This design was run with modified .lib files in place of the original ASAP7 PDK's. Gate delays, capacitances and power were changed (see the excerpt below), so these are not the results of the original ASAP7. The PDK's .lef, .gds and wire RC files are unchanged.

`config.mk`:
```
export PLATFORM = asap7
export DESIGN_NAME = nibble_serial_adder
export DESIGN_NICKNAME = d
export VERILOG_FILES = /design/src/rtl/nibble_serial_adder.sv
export SDC_FILE = /design/constraint.sdc
export NUM_CORES = 1
export LEC_CHECK = 0
export BC_NLDM_LIB_FILES = /design/modified/asap7sc7p5t_AO_RVT_FF_nldm_211120.lib /design/modified/asap7sc7p5t_INVBUF_RVT_FF_nldm_220122.lib /design/modified/asap7sc7p5t_OA_RVT_FF_nldm_211120.lib /design/modified/asap7sc7p5t_SIMPLE_RVT_FF_nldm_211120.lib /design/modified/asap7sc7p5t_SEQ_RVT_FF_nldm_220123.lib
export BUFFER_PORTS_ARGS = -buffer_cell BUFx2_ASAP7_75t_R
export CAP_MARGIN = 10
export CORE_UTILIZATION = 50
export CORNER = BC
export CTS_CLUSTER_SIZE = 30
export DETAILED_ROUTE_END_ITERATION = 16
export PLACE_DENSITY = 0.75
export SLEW_MARGIN = 25
export SYNTH_ARGS = -nofsm -noshare
export SYNTH_HDL_FRONTEND = slang
export SYNTH_SLANG_ARGS = --single-unit
export TNS_END_PERCENT = 5
```
`constraint.sdc`:
```
# times in ps, capacitances in fF
create_clock -name clk -period 420 [get_ports clk]
set_input_delay 84 -clock clk [delete_from_list [all_inputs] [get_ports clk]]
set_output_delay 84 -clock clk [all_outputs]
set_load 2 [all_outputs]
```
`src/rtl/nibble_serial_adder.sv`:
```
// Wide unsigned adder that reuses one 4-bit slice over NIBBLES cycles, LSB nibble first,
// with a registered carry between slices and valid/ready handshakes on both sides.
module nibble_serial_adder #(
  parameter int WIDTH = 16
) (
  input  logic             clk,
  input  logic             rst_n,
  input  logic             in_valid,
  output logic             in_ready,
  input  logic [WIDTH-1:0] a,
  input  logic [WIDTH-1:0] b,
  input  logic             cin,
  output logic             out_valid,
  input  logic             out_ready,
  output logic [WIDTH-1:0] sum,
  output logic             cout
);

  localparam int NIBBLES = WIDTH / 4;
  localparam int IDXW    = (NIBBLES > 1) ? $clog2(NIBBLES) : 1;
  localparam logic [IDXW-1:0] LAST_IDX = IDXW'(NIBBLES - 1);

  typedef enum logic [1:0] {
    IDLE = 2'd0,
    ADD  = 2'd1,
    DONE = 2'd2
  } state_t;

  state_t            state_q;
  logic [WIDTH-1:0]  a_q;
  logic [WIDTH-1:0]  b_q;
  logic              carry_q;
  logic [IDXW-1:0]   idx_q;
  logic              inReady_q;
  logic              outValid_q;
  logic [WIDTH-1:0]  sum_q;
  logic              cout_q;

  logic [IDXW+1:0]   bitPos_d;
  logic [4:0]        slice_d;

  // The nibble currently being added sits at bit offset 4*idx.
  always_comb begin
    bitPos_d = {idx_q, 2'b00};
    slice_d  = {1'b0, a_q[bitPos_d +: 4]} + {1'b0, b_q[bitPos_d +: 4]} + {4'b0000, carry_q};
  end

  always_ff @(posedge clk) begin
    if (!rst_n) begin
      state_q    <= IDLE;
      a_q        <= '0;
      b_q        <= '0;
      carry_q    <= 1'b0;
      idx_q      <= '0;
      inReady_q  <= 1'b1;
      outValid_q <= 1'b0;
      sum_q      <= '0;
      cout_q     <= 1'b0;
    end else begin
      case (state_q)
        IDLE: begin
          if (in_valid && inReady_q) begin
            a_q       <= a;
            b_q       <= b;
            carry_q   <= cin;
            idx_q     <= '0;
            inReady_q <= 1'b0;
            state_q   <= ADD;
          end
        end
        ADD: begin
          sum_q[bitPos_d +: 4] <= slice_d[3:0];
          carry_q              <= slice_d[4];
          idx_q                <= idx_q + 1'b1;
          if (idx_q == LAST_IDX) begin
            cout_q     <= slice_d[4];
            outValid_q <= 1'b1;
            state_q    <= DONE;
          end
        end
        DONE: begin
          // Result stays frozen until the consumer takes it.
          if (out_ready) begin
            outValid_q <= 1'b0;
            inReady_q  <= 1'b1;
            state_q    <= IDLE;
          end
        end
        default: begin
          outValid_q <= 1'b0;
          inReady_q  <= 1'b1;
          state_q    <= IDLE;
        end
      endcase
    end
  end

  assign in_ready  = inReady_q;
  assign out_valid = outValid_q;
  assign sum       = sum_q;
  assign cout      = cout_q;

endmodule

```
`asap7_excerpts/config.mk`:
```
# Excerpt of asap7/config.mk
# A value set with ?= is a default, which the design's own settings replace.
export DONT_USE_CELLS          = *x1p*_ASAP7* *xp*_ASAP7*
export DONT_USE_CELLS          += SDF* ICG*
export IO_PLACER_H             ?= M4
export IO_PLACER_V             ?= M5
export MIN_ROUTING_LAYER       ?= M2
export MIN_CLK_ROUTING_LAYER   ?= M4
export MAX_ROUTING_LAYER       ?= M7
```
`asap7_excerpts/tech.lef`:
```
# Excerpt of asap7/lef/asap7_tech_1x_201209.lef
LAYER M1
  TYPE ROUTING ;
  DIRECTION VERTICAL ;
  PITCH 0.036 ;
  WIDTH 0.018 ;
END M1
LAYER M2
  TYPE ROUTING ;
  DIRECTION HORIZONTAL ;
  WIDTH 0.018 ;
  PITCH 0.045 0.036 ;
END M2
LAYER M3
  TYPE ROUTING ;
  DIRECTION VERTICAL ;
  PITCH 0.036 ;
  WIDTH 0.018 ;
END M3
LAYER M4
  TYPE ROUTING ;
  DIRECTION HORIZONTAL ;
  PITCH 0.048 ;
  WIDTH 0.024 ;
END M4
LAYER M5
  TYPE ROUTING ;
  DIRECTION VERTICAL ;
  PITCH 0.048 ;
  WIDTH 0.024 ;
END M5
LAYER M6
  TYPE ROUTING ;
  DIRECTION HORIZONTAL ;
  PITCH 0.064 ;
  WIDTH 0.032 ;
END M6
LAYER M7
  TYPE ROUTING ;
  DIRECTION VERTICAL ;
  PITCH 0.064 ;
  WIDTH 0.032 ;
  TYPE ROUTING ;
  DIRECTION VERTICAL ;
END M7
# Excerpt of asap7/lef/asap7sc7p5t_28_R_1x_220121a.lef
SITE asap7sc7p5t
  CLASS CORE ;
  SIZE 0.054 BY 0.270 ;
END asap7sc7p5t
```
`asap7_excerpts/setRC.tcl`:
```
# Excerpt of asap7/setRC.tcl
# kohm/um and fF/um, for estimates until the routed wires are extracted.
set_layer_rc -layer M2 -resistance 4.62311E-02 -capacitance 1.84542E-01
set_layer_rc -layer M3 -resistance 3.63251E-02 -capacitance 1.53955E-01
set_layer_rc -layer M4 -resistance 2.03083E-02 -capacitance 1.89434E-01
set_layer_rc -layer M5 -resistance 1.93005E-02 -capacitance 1.71593E-01
set_layer_rc -layer M6 -resistance 1.18619E-02 -capacitance 1.76146E-01
set_layer_rc -layer M7 -resistance 1.25311E-02 -capacitance 1.47030E-01
set_wire_rc -signal -resistance 3.23151E-02 -capacitance 1.73323E-01
set_wire_rc -clock -resistance 5.13971E-02 -capacitance 1.44549E-01
```
`asap7_excerpts/modified/cells.lib`:
```
/* modified .lib: these are not the original PDK's values */
/* Excerpt of the modified library that the flow read. Cells: for some kinds of gate, the type with
   the most total area after synthesis of the first run. Some cells of the worst setup path after
   layout of the first run are included. Some of that path's arcs have their delay table, with only
   the index points near the path's slews and loads. Of an arc's conditions, only those that set its
   delay on the path are kept. The other tables are samples, cut to their first index points. Units
   and nominal conditions, the same in each file, are given once. Everything else is left out. */
/* /design/modified/asap7sc7p5t_AO_RVT_FF_nldm_211120.lib (modified) */
library (asap7sc7p5t_AO_RVT_FF_nldm_211120) {
  delay_model : table_lookup;
  capacitive_load_unit (1,ff);
  leakage_power_unit : "1pW";
  time_unit : "1ps";
  voltage_unit : "1V";
  nom_voltage : 0.77;
  lu_table_template (delay_template_7x7_x1) {
    variable_1 : input_net_transition;
    variable_2 : total_output_net_capacitance;
  }
  cell (AO21x1_ASAP7_75t_R) {
    area : 0.08748;
    pin (Y) {
      direction : output;
      function : "(A1 * A2) + (B)";
      timing () {
        related_pin : "A2";
        timing_sense : positive_unate;
        timing_type : combinational;
        cell_fall (delay_template_7x7_x1) {
          index_1 ("20, 40, 80");
          index_2 ("0.72, 1.44");
          values ( \
            "25.012, 28.1474", \
            "30.2735, 33.4989", \
            "37.9049, 41.2801" \
          );
        }
      }
    }
    pin (A1) {
      direction : input;
      capacitance : 0.613808;
    }
    pin (A2) {
      direction : input;
      capacitance : 0.627831;
    }
    pin (B) {
      direction : input;
      capacitance : 0.628118;
    }
  }
  cell (AOI21x1_ASAP7_75t_R) {
    area : 0.11664;
    leakage_power () {
      value : 100.991;
    }
    pin (Y) {
      direction : output;
      function : "(!A1 * !B) + (!A2 * !B)";
    }
    pin (A1) {
      direction : input;
      capacitance : 1.22739;
    }
    pin (A2) {
      direction : input;
      capacitance : 1.07887;
    }
    pin (B) {
      direction : input;
      capacitance : 1.2292;
    }
  }
}
/* /design/modified/asap7sc7p5t_INVBUF_RVT_FF_nldm_220122.lib (modified) */
library (asap7sc7p5t_INVBUF_RVT_FF_nldm_211120) {
  lu_table_template (delay_template_7x7_x1) {
    variable_1 : input_net_transition;
    variable_2 : total_output_net_capacitance;
  }
  power_lut_template (power_template_7x7_x1) {
    variable_1 : input_transition_time;
    variable_2 : total_output_net_capacitance;
  }
  cell (BUFx2_ASAP7_75t_R) {
    area : 0.0729;
    leakage_power () {
      value : 110.463;
    }
    pin (Y) {
      direction : output;
      function : "A";
      timing () {
        related_pin : "A";
        timing_sense : positive_unate;
        timing_type : combinational;
        cell_rise (delay_template_7x7_x1) {
          index_1 ("5, 10");
          index_2 ("1.44, 2.88");
          values ( \
            "17.4529, 20.5983", \
            "19.55, 22.6874" \
          );
        }
      }
      internal_power () {
        related_pin : "A";
        rise_power (power_template_7x7_x1) {
          index_1 ("5, 10, 20");
          index_2 ("1.44, 2.88");
          values ( \
            "0.25685, 0.268571", \
            "0.249162, 0.259368", \
            "0.242634, 0.249765" \
          );
        }
      }
    }
    pin (A) {
      direction : input;
      capacitance : 0.490486;
    }
  }
  cell (INVx1_ASAP7_75t_R) {
    area : 0.04374;
    leakage_power () {
      value : 41.0964;
    }
    pin (Y) {
      direction : output;
      function : "!A";
    }
    pin (A) {
      direction : input;
      capacitance : 0.567484;
    }
  }
  cell (INVx2_ASAP7_75t_R) {
    area : 0.05832;
    pin (Y) {
      direction : output;
      function : "!A";
      timing () {
        related_pin : "A";
        timing_sense : negative_unate;
        timing_type : combinational;
        cell_fall (delay_template_7x7_x1) {
          index_1 ("20, 40, 80, 160");
          index_2 ("2.88, 5.76, 11.52");
          values ( \
            "15.1623, 21.7925, 32.3559", \
            "19.4468, 28.2997, 41.5561", \
            "24.5618, 36.3278, 54.4484", \
            "30.4649, 46.212, 70.1077" \
          );
        }
      }
    }
    pin (A) {
      direction : input;
      capacitance : 1.09597;
    }
  }
}
/* /design/modified/asap7sc7p5t_OA_RVT_FF_nldm_211120.lib (modified) */
library (asap7sc7p5t_OA_RVT_FF_nldm_211120) {
  lu_table_template (delay_template_7x7_x1) {
    variable_1 : input_net_transition;
    variable_2 : total_output_net_capacitance;
  }
  power_lut_template (power_template_7x7_x1) {
    variable_1 : input_transition_time;
    variable_2 : total_output_net_capacitance;
  }
  cell (OA211x2_ASAP7_75t_R) {
    area : 0.11664;
    leakage_power () {
      value : 116.462;
    }
    pin (Y) {
      direction : output;
      function : "(A1 * B * C) + (A2 * B * C)";
      internal_power () {
        related_pin : "C";
        when : "(!A1 * A2 * B)";
        rise_power (power_template_7x7_x1) {
          index_1 ("5, 10, 20");
          index_2 ("1.44, 2.88, 5.76");
          values ( \
            "0.437787, 0.449231, 0.466846", \
            "0.433727, 0.444784, 0.462551", \
            "0.428688, 0.438029, 0.443477" \
          );
        }
      }
    }
    pin (A1) {
      direction : input;
      capacitance : 0.400463;
    }
    pin (A2) {
      direction : input;
      capacitance : 0.42211;
    }
    pin (B) {
      direction : input;
      capacitance : 0.323393;
    }
    pin (C) {
      direction : input;
      capacitance : 0.330973;
    }
  }
  cell (OA31x2_ASAP7_75t_R) {
    area : 0.2187;
    pin (Y) {
      direction : output;
      function : "(A1 * B1) + (A2 * B1) + (A3 * B1)";
      timing () {
        related_pin : "A1";
        timing_sense : positive_unate;
        timing_type : combinational;
        cell_rise (delay_template_7x7_x1) {
          index_1 ("10, 20");
          index_2 ("1.44, 2.88, 5.76");
          values ( \
            "30.2069, 33.988, 40.282", \
            "34.202, 37.9647, 44.2318" \
          );
        }
      }
    }
    pin (A1) {
      direction : input;
      capacitance : 0.722876;
    }
    pin (A2) {
      direction : input;
      capacitance : 0.726063;
    }
    pin (A3) {
      direction : input;
      capacitance : 0.857431;
    }
    pin (B1) {
      direction : input;
      capacitance : 0.411561;
    }
  }
}
/* /design/modified/asap7sc7p5t_SIMPLE_RVT_FF_nldm_211120.lib (modified) */
library (asap7sc7p5t_SIMPLE_RVT_FF_nldm_250407) {
  lu_table_template (delay_template_7x7) {
    variable_1 : input_net_transition;
    variable_2 : total_output_net_capacitance;
  }
  cell (AND2x2_ASAP7_75t_R) {
    area : 0.08748;
    cell_leakage_power : 122.462;
    leakage_power () {
      value : 122.462;
    }
    pin (Y) {
      direction : output;
      function : "(A * B)";
    }
    pin (A) {
      direction : input;
      capacitance : 0.52594;
    }
    pin (B) {
      direction : input;
      capacitance : 0.53662;
    }
  }
  cell (AND4x2_ASAP7_75t_R) {
    area : 0.11664;
    pin (Y) {
      direction : output;
      function : "(A * B * C * D)";
      timing () {
        related_pin : "C";
        timing_sense : positive_unate;
        timing_type : combinational;
        cell_rise (delay_template_7x7) {
          index_1 ("10, 20");
          index_2 ("2.88, 5.76, 11.52");
          values ( \
            "40.5473, 47.7352, 59.8578", \
            "42.4996, 49.6827, 61.8071" \
          );
        }
      }
    }
    pin (A) {
      direction : input;
      capacitance : 0.610869;
    }
    pin (B) {
      direction : input;
      capacitance : 0.570687;
    }
    pin (C) {
      direction : input;
      capacitance : 0.568571;
    }
    pin (D) {
      direction : input;
      capacitance : 0.585061;
    }
  }
  cell (FAx1_ASAP7_75t_R) {
    area : 0.20412;
    cell_leakage_power : 273.408;
    leakage_power () {
      value : 273.408;
    }
    pin (CON) {
      direction : output;
      function : "(!A * !B) + (!A * !CI) + (!B * !CI)";
      timing () {
        related_pin : "B";
        timing_sense : negative_unate;
        timing_type : combinational;
        when : "(!A * CI)";
        cell_rise (delay_template_7x7) {
          index_1 ("10, 20");
          index_2 ("1.44, 2.88, 5.76");
          values ( \
            "27.684, 38.0082, 58.2712", \
            "31.7247, 42.1231, 62.5009" \
          );
        }
      }
    }
    pin (SN) {
      direction : output;
      function : "(A * B * !CI) + (A * !B * CI) + (!A * B * CI) + (!A * !B * !CI)";
    }
    pin (A) {
      direction : input;
      capacitance : 1.75722;
    }
    pin (B) {
      direction : input;
      capacitance : 1.9281;
    }
    pin (CI) {
      direction : input;
      capacitance : 1.42011;
    }
  }
  cell (NAND2x1_ASAP7_75t_R) {
    area : 0.08748;
    cell_leakage_power : 104.423;
    leakage_power () {
      value : 104.423;
    }
    pin (Y) {
      direction : output;
      function : "(!A) + (!B)";
      timing () {
        related_pin : "A";
        timing_sense : negative_unate;
        timing_type : combinational;
        cell_rise (delay_template_7x7) {
          index_1 ("5, 10, 20");
          index_2 ("0.72, 1.44, 2.88");
          values ( \
            "9.61613, 12.0989, 16.9251", \
            "11.6485, 14.1462, 19.0052", \
            "15.2449, 18.2167, 23.2674" \
          );
        }
      }
    }
    pin (A) {
      direction : input;
      capacitance : 1.13293;
    }
    pin (B) {
      direction : input;
      capacitance : 1.13458;
    }
  }
  cell (NOR3x2_ASAP7_75t_R) {
    area : 0.2916;
    cell_leakage_power : 136.732;
    leakage_power () {
      value : 136.732;
    }
    pin (Y) {
      direction : output;
      function : "(!A * !B * !C)";
      timing () {
        related_pin : "A";
        timing_sense : negative_unate;
        timing_type : combinational;
        cell_rise (delay_template_7x7) {
          index_1 ("5, 10, 20");
          index_2 ("1.44, 2.88");
          values ( \
            "9.60898, 12.5145", \
            "11.5308, 14.4496", \
            "13.9552, 17.7864" \
          );
        }
      }
    }
    pin (A) {
      direction : input;
      capacitance : 2.58142;
    }
    pin (B) {
      direction : input;
      capacitance : 2.52354;
    }
    pin (C) {
      direction : input;
      capacitance : 2.34237;
    }
  }
  cell (OR2x2_ASAP7_75t_R) {
    area : 0.08748;
    cell_leakage_power : 154.859;
    leakage_power () {
      value : 154.859;
    }
    pin (Y) {
      direction : output;
      function : "(A) + (B)";
    }
    pin (A) {
      direction : input;
      capacitance : 0.562637;
    }
    pin (B) {
      direction : input;
      capacitance : 0.560601;
    }
  }
  cell (OR3x1_ASAP7_75t_R) {
    area : 0.08748;
    pin (Y) {
      direction : output;
      function : "(A) + (B) + (C)";
      timing () {
        related_pin : "A";
        timing_sense : positive_unate;
        timing_type : combinational;
        cell_rise (delay_template_7x7) {
          index_1 ("20, 40, 80");
          index_2 ("0.72, 1.44");
          values ( \
            "22.6331, 26.2256", \
            "26.6718, 30.3164", \
            "31.3684, 35.1497" \
          );
        }
      }
    }
    pin (A) {
      direction : input;
      capacitance : 0.640621;
    }
    pin (B) {
      direction : input;
      capacitance : 0.600923;
    }
    pin (C) {
      direction : input;
      capacitance : 0.633343;
    }
  }
  cell (XNOR2x1_ASAP7_75t_R) {
    area : 0.17496;
    cell_leakage_power : 271.337;
    leakage_power () {
      value : 271.337;
    }
    pin (Y) {
      direction : output;
      function : "(A * B) + (!A * !B)";
      timing () {
        related_pin : "A";
        timing_sense : non_unate;
        timing_type : combinational;
        cell_rise (delay_template_7x7) {
          index_1 ("5, 10");
          index_2 ("0.72, 1.44, 2.88");
          values ( \
            "8.08061, 10.2398, 14.3889", \
            "9.78989, 11.9084, 16.0541" \
          );
        }
      }
    }
    pin (A) {
      direction : input;
      capacitance : 1.32816;
    }
    pin (B) {
      direction : input;
      capacitance : 1.3424;
    }
  }
}
/* /design/modified/asap7sc7p5t_SEQ_RVT_FF_nldm_220123.lib (modified) */
library (asap7sc7p5t_SEQ_RVT_FF_nldm_220123) {
  lu_table_template (delay_template_7x7) {
    variable_1 : input_net_transition;
    variable_2 : total_output_net_capacitance;
  }
  power_lut_template (passive_power_template_7x1) {
    variable_1 : input_transition_time;
  }
  cell (DFFHQNx1_ASAP7_75t_R) {
    area : 0.2916;
    leakage_power () {
      value : 195.907;
    }
    pin (QN) {
      direction : output;
      function : "IQN";
      timing () {
        related_pin : "CLK";
        timing_sense : non_unate;
        timing_type : rising_edge;
        cell_rise (delay_template_7x7) {
          index_1 ("40, 80, 160");
          index_2 ("2.88, 5.76, 11.52, 23.04");
          values ( \
            "65.4949, 77.347, 98.0909, 137.622", \
            "71.7672, 83.6211, 104.352, 143.898", \
            "79.9065, 91.7727, 112.522, 152.07" \
          );
        }
      }
    }
    pin (CLK) {
      direction : input;
      capacitance : 0.568991;
      internal_power () {
        when : "(!D * !QN)";
        fall_power (passive_power_template_7x1) {
          index_1 ("5, 10, 20");
          values ( \
            "1.42338, 1.41189, 1.40166" \
          );
        }
      }
    }
    pin (D) {
      direction : input;
      capacitance : 0.677272;
    }
    ff (IQN,IQNN) {
      clocked_on : "CLK";
      next_state : "!D";
    }
  }
}
```
(results with the modified .lib)
### After elaboration in Yosys (flattened, before gate mapping)

Cells that the tools add are included.

| storage, ports and cells | value |
|---|---|
| register bits after elaboration | 56 |
| input port bits | 37 |
| output and inout port bits | 19 |
| word-level logic and storage cells | 49 |

| cells by class | value |
|---|---|
| add/sub/neg operators | 4 |
| eq/ne operators | 6 |
| shift-type cells | 4 |
| muxes and demuxes | 15 |
| bitwise operators | 2 |
| reduce and logical (&&, ||, !) cells | 9 |

Operators by type and width:

| kind | count |
|---|---|
| indexed part select 16 x 5 -> 4 bit | 2 |
| bitwise mux 16 bit | 1 |
| variable shift 4 x 6 -> 16 bit, first input constant | 1 |
| indexed part select 4 x 6 -> 16 bit | 1 |
| AND reduction 3 bit | 3 |
| two-way mux 2 bit | 4 |
| != test 2 bit, second input constant | 3 |
| negator 4 -> 6 bit | 1 |
| case mux 1 bit (3 select lines) | 2 |
| case mux 2 bit (3 select lines) | 1 |
| AND reduction 2 bit | 3 |
| adder 4 x 4 -> 5 bit | 1 |
| adder 5 x 1 -> 5 bit | 1 |
| two-way mux 1 bit | 5 |
| == test 2 bit, second input constant | 2 |
| case mux 2 bit (2 select lines) | 1 |
| adder 2 x 1 -> 2 bit, second input constant | 1 |
| == test 2 x 1 -> 1 bit, second input constant | 1 |
| logical NOT 2 bit | 1 |
| NOT 1 bit | 2 |
| case mux 1 bit (2 select lines) | 1 |
| nonzero test 2 bit | 1 |
| logical AND 1 bit | 1 |

### Logic depth before layout (Yosys ltp)

Gate-level depths: netlist of the first run.

| depth | value |
|---|---|
| depth in word-level cells | 5 |
| gate-level depth with buffers | 14 |
| gate-level depth less buffers | 10 |

### Least setup slack after synthesis of the first run

No wires, ideal clock.

| timing path | value |
|---|---|
| path type | register to register |
| start | reg idx_q[0] |
| end | reg cout_q, in the netlist cout |
| library setup time | 8.4 ps |
| data arrival time | 395.4 ps |
| required time | 411.6 ps |
| setup slack | 16.2 ps |
| cell stages (with the launch flop) | 15 |
| buffers on the path | 4 |
| period minus slack after synthesis | 403.8 ps |
| path through | DFFHQNx1 -> BUFx6f -> BUFx12f -> BUFx2 -> NAND2x1 -> OA211x2 -> INVx1 -> OA21x2 -> FAx1 -> FAx1 -> INVx1 -> MAJx2 -> MAJx2 -> OA211x2 -> BUFx6f |

| on the way | value |
|---|---|
| word-level cells in the longest chain between the ends | 3 |
| elaborated cells on any way between the ends | 6 |
| classes of those cells | 2 x add/sub; 1 x eq/ne; 2 x shift; 1 x reduce/logical |

RTL lines:

| element | RTL line | source |
|---|---|---|
| start: declaration | 33 | `logic [IDXW-1:0] idx_q;` |
| start signal: assignment | 74 | `idx_q <= idx_q + 1'b1;` |
| indexed part select 16 x 5 -> 4 bit | 45 | `slice_d = {1'b0, a_q[bitPos_d +: 4]} + {1'b0, b_q[bitPos_d +: 4]} + {4'b0000, carry_q};` |
| adder 4 x 4 -> 5 bit | 45 |  |
| adder 5 x 1 -> 5 bit | 45 |  |
| end signal: assignment | 76 | `cout_q <= slice_d[4];` |
| end: declaration | 37 | `logic cout_q;` |

Parallel ways exist; a longest one is shown, timed or not.
A chain may end at the register's enable or synchronous reset.

### Worst setup path in the final report of the first run

| timing path | value |
|---|---|
| start | reg idx_q[0] |
| end | reg sum_q[7], in the netlist sum[7] |

| on the way | value |
|---|---|
| word-level cells in the longest chain between the ends | 5 |
| elaborated cells on any way between the ends | 8 |
| classes of those cells | 3 x add/sub; 4 x shift; 1 x mux |

RTL lines:

| element | RTL line | source |
|---|---|---|
| indexed part select 16 x 5 -> 4 bit | 45 |  |
| adder 4 x 4 -> 5 bit | 45 |  |
| adder 5 x 1 -> 5 bit | 45 |  |
| indexed part select 4 x 6 -> 16 bit | 72 | `sum_q[bitPos_d +: 4] <= slice_d[3:0];` |
| bitwise mux 16 bit (*) | 72 |  |
| end signal: indexed assignment | 72 |  |
| end: declaration | 36 | `logic [WIDTH-1:0] sum_q;` |

Every way passes the cells marked *; elsewhere a longest branch is shown, timed or not.

### Use of the excerpt's cells after synthesis of the first run

Instances and area:

| library cell | count | area (µm²) |
|---|---|---|
| DFFHQNx1 | 56 | 16.330 |
| OA211x2 | 61 | 7.115 |
| BUFx2 | 59 | 4.301 |
| NAND2x1 | 49 | 4.287 |
| INVx1 | 43 | 1.881 |
| OR2x2 | 18 | 1.575 |
| OA31x2 | 4 | 0.875 |
| OR3x1 | 7 | 0.612 |
| AOI21x1 | 5 | 0.583 |
| AO21x1 | 6 | 0.525 |
| FAx1 | 2 | 0.408 |
| NOR3x2 | 1 | 0.292 |
| AND2x2 | 3 | 0.262 |
| XNOR2x1 | 1 | 0.175 |
| AND4x2 | 1 | 0.117 |
| INVx2 | 2 | 0.117 |
| other types (13) | 29 | 3.514 |
| all cells | 347 | 42.967 |

### Worst setup path after layout of the first run, arc by arc

With extracted wires. A load is pins plus wire; the timer also models wire resistance, so a delay can differ from the table's value at that load.

| start of the path | value |
|---|---|
| path type | register to register |
| launch clock arrival | 60.4 ps |

Arcs:

| library cell | arc | edge in and out | wire delay to the input (ps) | input slew (ps) | output load (fF) | arc delay (ps) | output arrival (ps) |
|---|---|---|---|---|---|---|---|
| DFFHQNx1 | CLK->QN | rise->rise | 0.0 | 53.3 | 8.67 | 89.6 | 150.0 |
| INVx2 | A->Y | rise->fall | 0.2 | 78.7 | 4.84 | 32.1 | 182.3 |
| AO21x1 | A2->Y | fall->fall | 0.2 | 45.2 | 0.73 | 31.3 | 213.8 |
| OA21x2 | A2->Y | fall->fall | 0.1 | 11.5 | 1.97 | 26.5 | 240.4 |
| FAx1 | B->CON | fall->rise | 0.1 | 14.1 | 3.41 | 43.3 | 283.8 |
| OR3x1 | A->Y | rise->rise | 0.2 | 75.9 | 0.74 | 31.0 | 315.0 |
| AND4x2 | C->Y | rise->rise | 0.1 | 14.1 | 3.23 | 42.1 | 357.2 |
| OA21x2 | A1->Y | rise->rise | 0.2 | 23.9 | 3.23 | 32.3 | 389.7 |
| OA31x2 | A1->Y | rise->rise | 0.2 | 19.2 | 0.77 | 32.1 | 422.0 |

| at the end point | value |
|---|---|
| data arrival time | 422.0 ps |
| required time | 468.0 ps |
| setup slack | 46.0 ps |

(results with the modified .lib)
==> results of run 1 <==
## sequential cells by signal (all words and copies together) (netlist names)
signal and cells:
a_q 16, b_q 16, sum 16, idx_q 2, state_q 2, carry_q 1, cout 1, in_ready 1
out_valid 1
## synthesized netlist by cell type (all sizes together), types with 4 or more instances
cell type / instances
BUF: 68
INV: 45
DFFHQN: 56
OR2: 18
OA211: 61
NAND2: 49
OA21: 7
OA31: 4
OR3: 7
AOI21: 5
AO21: 6
## placed cells by master (no fill, tap or decap), drive strengths merged
master,instances
XNOR2,2
AO21,6
AOI21,5
XOR2,1
NAND2,49
DFFHQN,56
OA31,4
OAI21,2
NOR2,2
AO32,1
BUF,68
OA21,7
OA211,61
NOR3,1
AND2,3
MAJ,2
INV,47
OR3,7
FA,2
AND4,2
OR4,3
OR2,18
## worst max-delay path: cells and delay by family, from the launching register on
kind	cells	cell delay, ps
flip-flops	1	90
AO/OA/AOI/OAI	4	122
adder cells (fa/ha/maj)	1	43
AND/OR/NAND/NOR	2	73
buffers and inverters	1	32
## power by group through the flow
stage | Sequential [W] | Combinational (W) | Clock [W]
finish | 0.000452 | 0.000165 | 0.000116
global route | 0.000454 | 0.000172 | 0.000123
CTS | 0.000452 | 0.000165 | 0.000116
detailed placement | 0.000463 | 0.000165 | 0
global placement | 0.000463 | 0.000164 | 0
floorplan | 0.000460 | 0.000164 | 0
## stage by stage
step	setup WS, ps	area (um2)
3_5_place_dp	52.9	44.0
6_report	46.0	44.8
2_1_floorplan	16.2	43.0
3_3_place_gp	61.7	44.0
5_1_grt	33.0	44.8
4_1_cts	45.2	44.8
## layer usage
metal | vias to the layer above | GRT usage | share of wire
M5 | 0 | 0.0251 | 0.047
M2 | 1377 | 0.149 | 0.39
M3 | 110 | 0.131 | 0.47
M4 | 34 | 0.0252 | 0.084
M1 | 1096 | - | -
M7 | - | 0 | 0
M6 | 0 | 0 | 0
## final cells by class
cell class / instances / area, um2
clock buffers: 6 / 0.598
clock inverters: 2 / 0.204
fillers: 468 / 40.0
inverters: 45 / 2.00
multi-input cells: 178 / 19.1
flip-flops and latches: 56 / 16.3
well taps: 68 / 1.98
repair buffers: 62 / 4.62
## logic make-up (layout without fill, tap and decap cells)
kind of cell	count (synthesis)	after routing
buffers and inverters	113	115
AO/OA/AOI/OAI	86	86
AND/OR/NAND/NOR	85	85
flip-flops	56	56
adder cells (fa/ha/maj)	4	4
XOR/XNOR	3	3
## worst min path at each step
stage / cells after the start / end
2_1_floorplan: 2 / out_valid
3_3_place_gp: 2 / out_valid
3_5_place_dp: 2 / out_valid
4_1_cts: 2 / b_q[8]
5_1_grt: 2 / a_q[12]
6_report: 2 / b_q[8]
==> results.json, run 1 <==
{
  "setup_tns_ps": 0,
  "grt_overflow_total": 0,
  "syn_nets": 386,
  "cts_setup_buffers": 0,
  "clk_latency_ps": 61,
  "p_clk_frac": 0.158,
  "grt_max_degree": 52,
  "max-slew-margin-rel": 0.590,
  "hp-class": "primary input to flip-flop",
  "rr_worst_depth": 8,
  "period_needed_ps": 374,
  "design.core.area_um2": 84.8,
  "clockBufferDepth": 2,
  "vias": 2617,
  "pwr-share-comb": 0.225,
  "synthAdderAreaFrac": 0.0156,
  "setup_viol": 0,
  "instances_no_fill": 417,
  "cts_sinks": 56,
  "cts-root-buf": "BUFx2",
  "path_class": "flip-flop to flip-flop",
  "fin_util": 0.529,
  "worstMarginPinSlew_ps": 131,
  "switching_share": 0.191,
  "reg2reg_from": "idx_q[0]",
  "finalWirelength_um": 666,
  "rr_endpoint": "sum[7]",
  "holdCritStartpoint": "b[8]",
  "synth_xor_area_frac": 0.0115,
  "drive_gt1_frac": 0.493,
  "netlist.top_cell.by_area": "DFFHQNx1",
  "power_switching_w": 0.000140,
  "dp_hpwl_um": 506,
  "port_buffers": 55,
  "ir_drop_uv": 3850,
  "io_pins": 56,
  "wl_m3_um": 315,
  "async_flop_share": 0,
  "status": "complete, no violations",
  "crit_top_cell": "OA21x2",
  "critPathMaxStageDelay_ps": 90,
  "hold_ws_ps": 44.4,
  "drc": 0,
  "gp_congestion": 0.528,
  "dieArea_um2": 127,
  "crit_path_top_delay_cell": "DFFHQNx1",
  "ys_seq_area_frac": 0.380,
  "synth_area_leaders": "DFFHQNx1 38%, OA211x2 17%, BUFx2 10%",
  "antenna_cells": 0,
  "crit_required_ps": 468,
  "synth_comb_area_leader": "compound AO/OA/AOI/OAI gates",
  "skew_ps": 5.92,
  "crit_path_start": "idx_q[0]",
  "post_cts_resized": 0,
  "cts_tree": "done",
  "synth_top_area_share": 0.380,
  "ctsHoldBuffers": 0,
  "ys_seq_elements": 56,
  "post_drt_wl_per_cell_um": 1.60,
  "worstSetupEndpointType": "flip-flop",
  "syn2layout_area_growth_pct": 4.28,
  "place_inst": 409,
  "rrSetupSlack_ps": 46,
  "synth_compound_area_frac": 0.237,
  "cap_violations": 0,
  "dr.pass1.iters": 3,
  "drt_iter0_markers": 130,
  "track_usage": 0.0675,
  "crit_fanout": 11,
  "power_frac_seq": 0.617,
  "grt_pass1_wl_mm": 1.12,
  "die_w_um": 11.3,
  "finalHoldViolCount": 0,
  "p_leak_nw": 36.8,
  "startpoint_type": "flip-flop",
  "cp-endpoint": "sum[7]",
  "ctsHtreeMaxLevel": 2,
  "power.density_nw_per_um2": 16300,
  "intPower_w": 0.000593,
  "path_clk_slew_ps": 53,
  "max_freq_ghz": 2.67,
  "fin_nets": 387,
  "vias_per_cell": 6.28,
  "synthesis.area_um2": 43.0,
  "yosysUniqueCellTypes": 29,
  "avgSynthCellArea_um2": 0.124,
  "path_cells": "INVx2, AO21x1, OA21x2, FAx1, OR3x1, AND4x2, OA21x2, OA31x2",
  "yosys.area_share.simple": 0.180,
  "yosysWarnings": 1,
  "grt_pass1_vias": 2594,
  "m2_length_um": 262,
  "die_h_um": 11.3,
  "worstPathArrival_ps": 422,
  "wl_m4_um": 56,
  "cts_made_buffers": 5,
  "slew_violations": 0,
  "total_power_w": 0.000733,
  "num_rows": 34,
  "synth_cells": 347,
  "synth_ff_type": "DFFHQNx1",
  "detail-route-antenna-nets": 0,
  "timing.final.crit_share": 0.891,
  "start_util": 0.507,
  "rsz0062_at_grt": "no"
}
Note: power is estimated with default switching activity, not from simulation.
==> run 2, diff against run 1 <==
--- a/config.mk
+++ b/config.mk
@@ -8,11 +8,12 @@
 export BC_NLDM_LIB_FILES = /design/modified/asap7sc7p5t_AO_RVT_FF_nldm_211120.lib /design/modified/asap7sc7p5t_INVBUF_RVT_FF_nldm_220122.lib /design/modified/asap7sc7p5t_OA_RVT_FF_nldm_211120.lib /design/modified/asap7sc7p5t_SIMPLE_RVT_FF_nldm_211120.lib /design/modified/asap7sc7p5t_SEQ_RVT_FF_nldm_220123.lib
 export BUFFER_PORTS_ARGS = -buffer_cell BUFx2_ASAP7_75t_R
 export CAP_MARGIN = 10
-export CORE_UTILIZATION = 50
+export CORE_UTILIZATION = 35
 export CORNER = BC
 export CTS_CLUSTER_SIZE = 30
 export DETAILED_ROUTE_END_ITERATION = 16
-export PLACE_DENSITY = 0.75
+export PLACE_DENSITY = 0.58
+export RECOVER_POWER = 50
 export SLEW_MARGIN = 25
 export SYNTH_ARGS = -nofsm -noshare
 export SYNTH_HDL_FRONTEND = slang
(results with the modified .lib)
==> results.json, run 2 (same netlist as run 1, synthesis figures left out) <==
{
  "start_util": 0.361,
  "timing.final.crit_share": 0.884,
  "layout_common_cells": "61 x OA211x2, 59 x BUFx2, 56 x DFFHQNx1",
  "vias": 2603,
  "rsz0062_at_grt": "no",
  "die_w_um": 13.1,
  "setup_tns_ps": 0,
  "grt_pass1_wl_mm": 1.16,
  "rr_worst_depth": 4,
  "grt_overflow_total": 0,
  "dieArea_um2": 171,
  "cts_setup_buffers": 0,
  "dr.pass1.iters": 2,
  "grt_max_degree": 52,
  "pwr-share-comb": 0.220,
  "layout_commonest_cell": "OA211x2",
  "path_clk_slew_ps": 34,
  "crit_fanout": 20,
  "holdCritStartpoint": "a[11]",
  "reg2reg_from": "state_q[0]",
  "finalWirelength_um": 717,
  "rr_endpoint": "a_q[5]",
  "status": "complete, no violations",
  "io_pins": 56,
  "num_rows": 40,
  "p_leak_nw": 36.9,
  "post_cts_resized": 0,
  "cts_made_buffers": 5,
  "whs_endpoint": "a_q[11]",
  "detail-route-antenna-nets": 0,
  "design.core.area_um2": 119,
  "power_switching_w": 0.000139,
  "final_area_um2": 45.3,
  "drc": 0,
  "vias_per_cell": 6.08,
  "worstMarginPinSlew_ps": 166,
  "cap_violations": 0,
  "rrSetupSlack_ps": 49,
  "worstSetupEndpointType": "flip-flop",
  "slew_violations": 0,
  "min_path_cells": 2,
  "drt_iter0_markers": 78,
  "wl_m4_um": 52,
  "switching_share": 0.184,
  "track_usage": 0.0524,
  "period_needed_ps": 371,
  "clk_latency_ps": 62,
  "max-slew-margin-rel": 0.482,
  "worstPathArrival_ps": 419,
  "grt_pass1_vias": 2500,
  "cts-root-buf": "BUFx4",
  "place_area_um2": 44.3,
  "startpoint_type": "flip-flop",
  "post_drt_wl_per_cell_um": 1.68,
  "port_buffers": 55,
  "hp-class": "primary input to flip-flop",
  "fin_nets": 386,
  "ir_drop_uv": 4020,
  "power_frac_seq": 0.594,
  "intPower_w": 0.000615,
  "ctsHtreeMaxLevel": 2,
  "wl_m3_um": 308,
  "setup_viol": 0,
  "max_freq_ghz": 2.69,
  "crit_required_ps": 468,
  "m2_length_um": 326,
  "antenna_cells": 0,
  "p_clk_frac": 0.186,
  "ctsHoldBuffers": 0,
  "cts_sinks": 56,
  "dp_hpwl_um": 537,
  "syn2layout_area_growth_pct": 5.33,
  "path_class": "flip-flop to flip-flop",
  "gp_congestion": 0.535,
  "power.density_nw_per_um2": 16700,
  "skew_ps": 4.92,
  "cts_tree": "done",
  "finalHoldViolCount": 0,
  "die_h_um": 13.1,
  "clockBufferDepth": 2,
  "drive_gt1_frac": 0.486
}
-- run 2: worst max path at each step --
| stage | from | end | slack [ps] | cells after the start |
|---|---|---|---|---|
| after floorplan | idx_q[0] | cout | 16 | 14 |
| after global placement | idx_q[0] | cout | 54 | 9 |
| after detailed placement | idx_q[0] | cout | 51 | 9 |
| after CTS | idx_q[0] | cout | 56 | 9 |
| after global routing | state_q[0] | b_q[5] | 29 | 4 |
| final | state_q[0] | a_q[5] | 49 | 4 |
-- run 2: through the flow --
stage	power, W	utilization	setup WS [ps]	hold WS, ps	cells
after floorplan	0.000624	-	16.2	63.7	347
final	0.000754	0.380	48.9	46.8	428
after CTS	0.000756	0.381	55.7	46.9	428
after global placement	0.000628	0.372	54.2	66.3	420
after detailed placement	0.000629	0.372	51.3	66.8	420
after global routing	0.000769	0.380	29.0	44.9	428
-- run 2: worst max-delay path: stages, from the launching register on --
cell	delay, ps
DFFHQNx1	59
INVx1	32
OR4x1	117
INVx1	98
OA211x2	48
-- run 2: layout make-up --
cell class,count,area (um2)
fillers,592,73.7
multi-input cells,178,19.1
flip-flops and latches,56,16.3
repair buffers,61,4.48
well taps,80,2.33
inverters,45,2.00
clock buffers,6,0.948
clock inverters,2,0.117
-- run 2: per-layer routing --
layer,part of all wire,GRT usage
M2,0.45,0.129
M3,0.43,0.0923
M7,0,0
M5,0.042,0.0167
M6,0,0
M4,0.073,0.0207
-- run 2: power groups by stage --
stage	sequential (W)	combinational (W)	clock, W
3_5_place_dp	0.000462	0.000167	0
2_1_floorplan	0.000460	0.000164	0
4_1_cts	0.000447	0.000167	0.000142
5_1_grt	0.000449	0.000174	0.000147
3_3_place_gp	0.000462	0.000166	0
6_report	0.000447	0.000166	0.000140
==> run 3, diff against run 2 <==
--- a/config.mk
+++ b/config.mk
@@ -8,12 +8,13 @@
 export BC_NLDM_LIB_FILES = /design/modified/asap7sc7p5t_AO_RVT_FF_nldm_211120.lib /design/modified/asap7sc7p5t_INVBUF_RVT_FF_nldm_220122.lib /design/modified/asap7sc7p5t_OA_RVT_FF_nldm_211120.lib /design/modified/asap7sc7p5t_SIMPLE_RVT_FF_nldm_211120.lib /design/modified/asap7sc7p5t_SEQ_RVT_FF_nldm_220123.lib
 export BUFFER_PORTS_ARGS = -buffer_cell BUFx2_ASAP7_75t_R
 export CAP_MARGIN = 10
-export CORE_UTILIZATION = 35
+export CORE_UTILIZATION = 40
 export CORNER = BC
 export CTS_CLUSTER_SIZE = 30
 export DETAILED_ROUTE_END_ITERATION = 16
-export PLACE_DENSITY = 0.58
+export PLACE_DENSITY = 0.64
 export RECOVER_POWER = 50
+export REMOVE_ABC_BUFFERS = 1
 export SLEW_MARGIN = 25
 export SYNTH_ARGS = -nofsm -noshare
 export SYNTH_HDL_FRONTEND = slang
==> constraint.sdc (replaced) <==
# times in ps, capacitances in fF
create_clock -name clk -period 350 [get_ports clk]
set_input_delay 70 -clock clk [delete_from_list [all_inputs] [get_ports clk]]
set_output_delay 70 -clock clk [all_outputs]
set_load 2 [all_outputs]
(results with the modified .lib)
==> results.json, run 3 (same netlist as run 1, synthesis figures left out) <==
{
  "setup_viol": 4,
  "port_buffers": 55,
  "crit_fanout": 5,
  "crit_required_ps": 396,
  "cts-root-buf": "BUFx2",
  "power.density_nw_per_um2": 18900,
  "rr_worst_depth": 9,
  "finalWirelength_um": 690,
  "grt_pass1_wl_mm": 1.16,
  "rsz0062_at_grt": "yes",
  "place_area_um2": 44.9,
  "final_area_um2": 46.0,
  "cts_tree": "done",
  "fin_util": 0.434,
  "die_w_um": 12.4,
  "layout_common_cells": "62 x BUFx2, 61 x OA211x2, 55 x DFFHQNx1",
  "ctsHtreeMaxLevel": 2,
  "crit_top_cell": "OA21x2",
  "rrSetupSlack_ps": -3,
  "max_freq_ghz": 2.83,
  "max-slew-margin-rel": 0.724,
  "dieArea_um2": 153,
  "grt_overflow_total": 0,
  "violations": "setup timing",
  "worstPathArrival_ps": 399,
  "start_util": 0.406,
  "vias": 2593,
  "period_needed_ps": 353,
  "antenna_cells": 0,
  "track_usage": 0.0572,
  "critical_path_buf_inv_count": 1,
  "layout_commonest_cell": "BUFx2",
  "holdCritStartpoint": "b[11]",
  "fin_ws_ps": -2.94,
  "worstMarginPinSlew_ps": 88.4,
  "fin_nets": 396,
  "dp_hpwl_um": 533,
  "clk_latency_ps": 59,
  "hp-class": "primary input to flip-flop",
  "gp_congestion": 0.543,
  "min_path_cells": 2,
  "detail-route-antenna-nets": 0,
  "num_rows": 38,
  "rr_endpoint": "sum[3]",
  "fillers": 572,
  "cts_made_buffers": 5,
  "path_delay_family": "compound AO/OA/AOI/OAI gates",
  "ir_drop_uv": 4420,
  "drive_gt1_frac": 0.503,
  "io_pins": 56,
  "path_class": "flip-flop to flip-flop",
  "worstSetupEndpointType": "flip-flop",
  "drc": 0,
  "grt_pass1_vias": 2543,
  "path_clk_slew_ps": 51,
  "path_cells": "BUFx6f, AND2x4, AO21x1, OA21x2, FAx1, OR3x1, AND4x2, OA21x2, OA31x2",
  "dr.pass1.iters": 4,
  "startpoint_type": "flip-flop",
  "die_h_um": 12.4,
  "reg2reg_from": "idx_q[0]",
  "cap_violations": 0,
  "crit_path_top_delay_cell": "DFFHQNx2",
  "skew_ps": 5.72,
  "whs_endpoint": "b_q[11]",
  "vias_per_cell": 5.97,
  "status": "complete, but fails checks",
  "ctsHoldBuffers": 0,
  "dpl_worst_slack_ps": -17.8,
  "critPathMaxStageDelay_ps": 65,
  "design.core.area_um2": 106,
  "drt_iter0_markers": 62,
  "timing.final.crit_share": 1.01,
  "syn2layout_area_growth_pct": 6.96,
  "cts_sinks": 56,
  "slew_violations": 0,
  "post_drt_wl_per_cell_um": 1.59,
  "grt_max_degree": 33,
  "finalHoldViolCount": 0,
  "clockBufferDepth": 2,
  "p_leak_nw": 38.5
}
[run 3: changes by cell type in the layout (fill, tap and decap cells not counted), sizes merged]
| cell | before | now |
|---|---|---|
| BUF | 67 | 77 |
[run 3: what timing repair did]
item                                    in CTS  in global routing
setup buffers                                2                  0
gates resized for setup                      3                  1
pin swaps                                    7                  3
endpoints found under the setup margin      14                 14
hold endpoints to repair                     0                  0
cloned                                       0                  0
[run 3: stage by stage]
stage	total power, W	hold slack, ps	instances	TNS (ps)
2_1_floorplan	0.000734	63.8	279	-3475
3_3_place_gp	0.000754	65.7	424	-11.1
3_5_place_dp	0.000755	66.1	424	-50.2
4_1_cts	0.000872	31.4	434	-6.42
5_1_grt	0.000889	27.6	434	-87.8
6_report	0.000869	31.8	434	-10.9
[run 3: power breakdown]
group | total [W] | leakage [nW] | switching (W) | internal [W]
combinational | 0.000204 | 26.0 | 0.0000710 | 0.000133
sequential | 0.000540 | 11.9 | 0.0000129 | 0.000527
clock | 0.000125 | 0.607 | 0.0000780 | 0.0000474
[run 3: layout make-up]
| class | count | area, um2 | share of cell area |
|---|---|---|---|
| Multi-Input combinational cell | 178 | 19.2 | 0.418 |
| Sequential cell | 56 | 16.3 | 0.356 |
| Timing Repair Buffer | 71 | 5.53 | 0.120 |
| Tap cell | 76 | 2.22 | 0.0482 |
| Inverter | 45 | 2.00 | 0.0435 |
| Clock buffer | 6 | 0.598 | 0.0130 |
| Clock inverter | 2 | 0.0875 | 0.00190 |
[run 3: how the worst max path moves through the flow]
stage | from | endpoint | depth (start not counted)
final | idx_q[0] | sum[3] | 9
after global routing | idx_q[0] | cout | 10
after CTS | idx_q[0] | sum[3] | 9
after detailed placement | idx_q[0] | cout | 9
after global placement | idx_q[0] | cout | 9
after floorplan | state_q[0] | a_q[13] | 4
[run 3: metal layers]
layer | wire length [um] | GRT usage
M2 | 294 | 0.132
M3 | 319 | 0.109
M4 | 55 | 0.0245
M5 | 20 | 0.0150
M6 | 0 | 0
M7 | 0 | 0
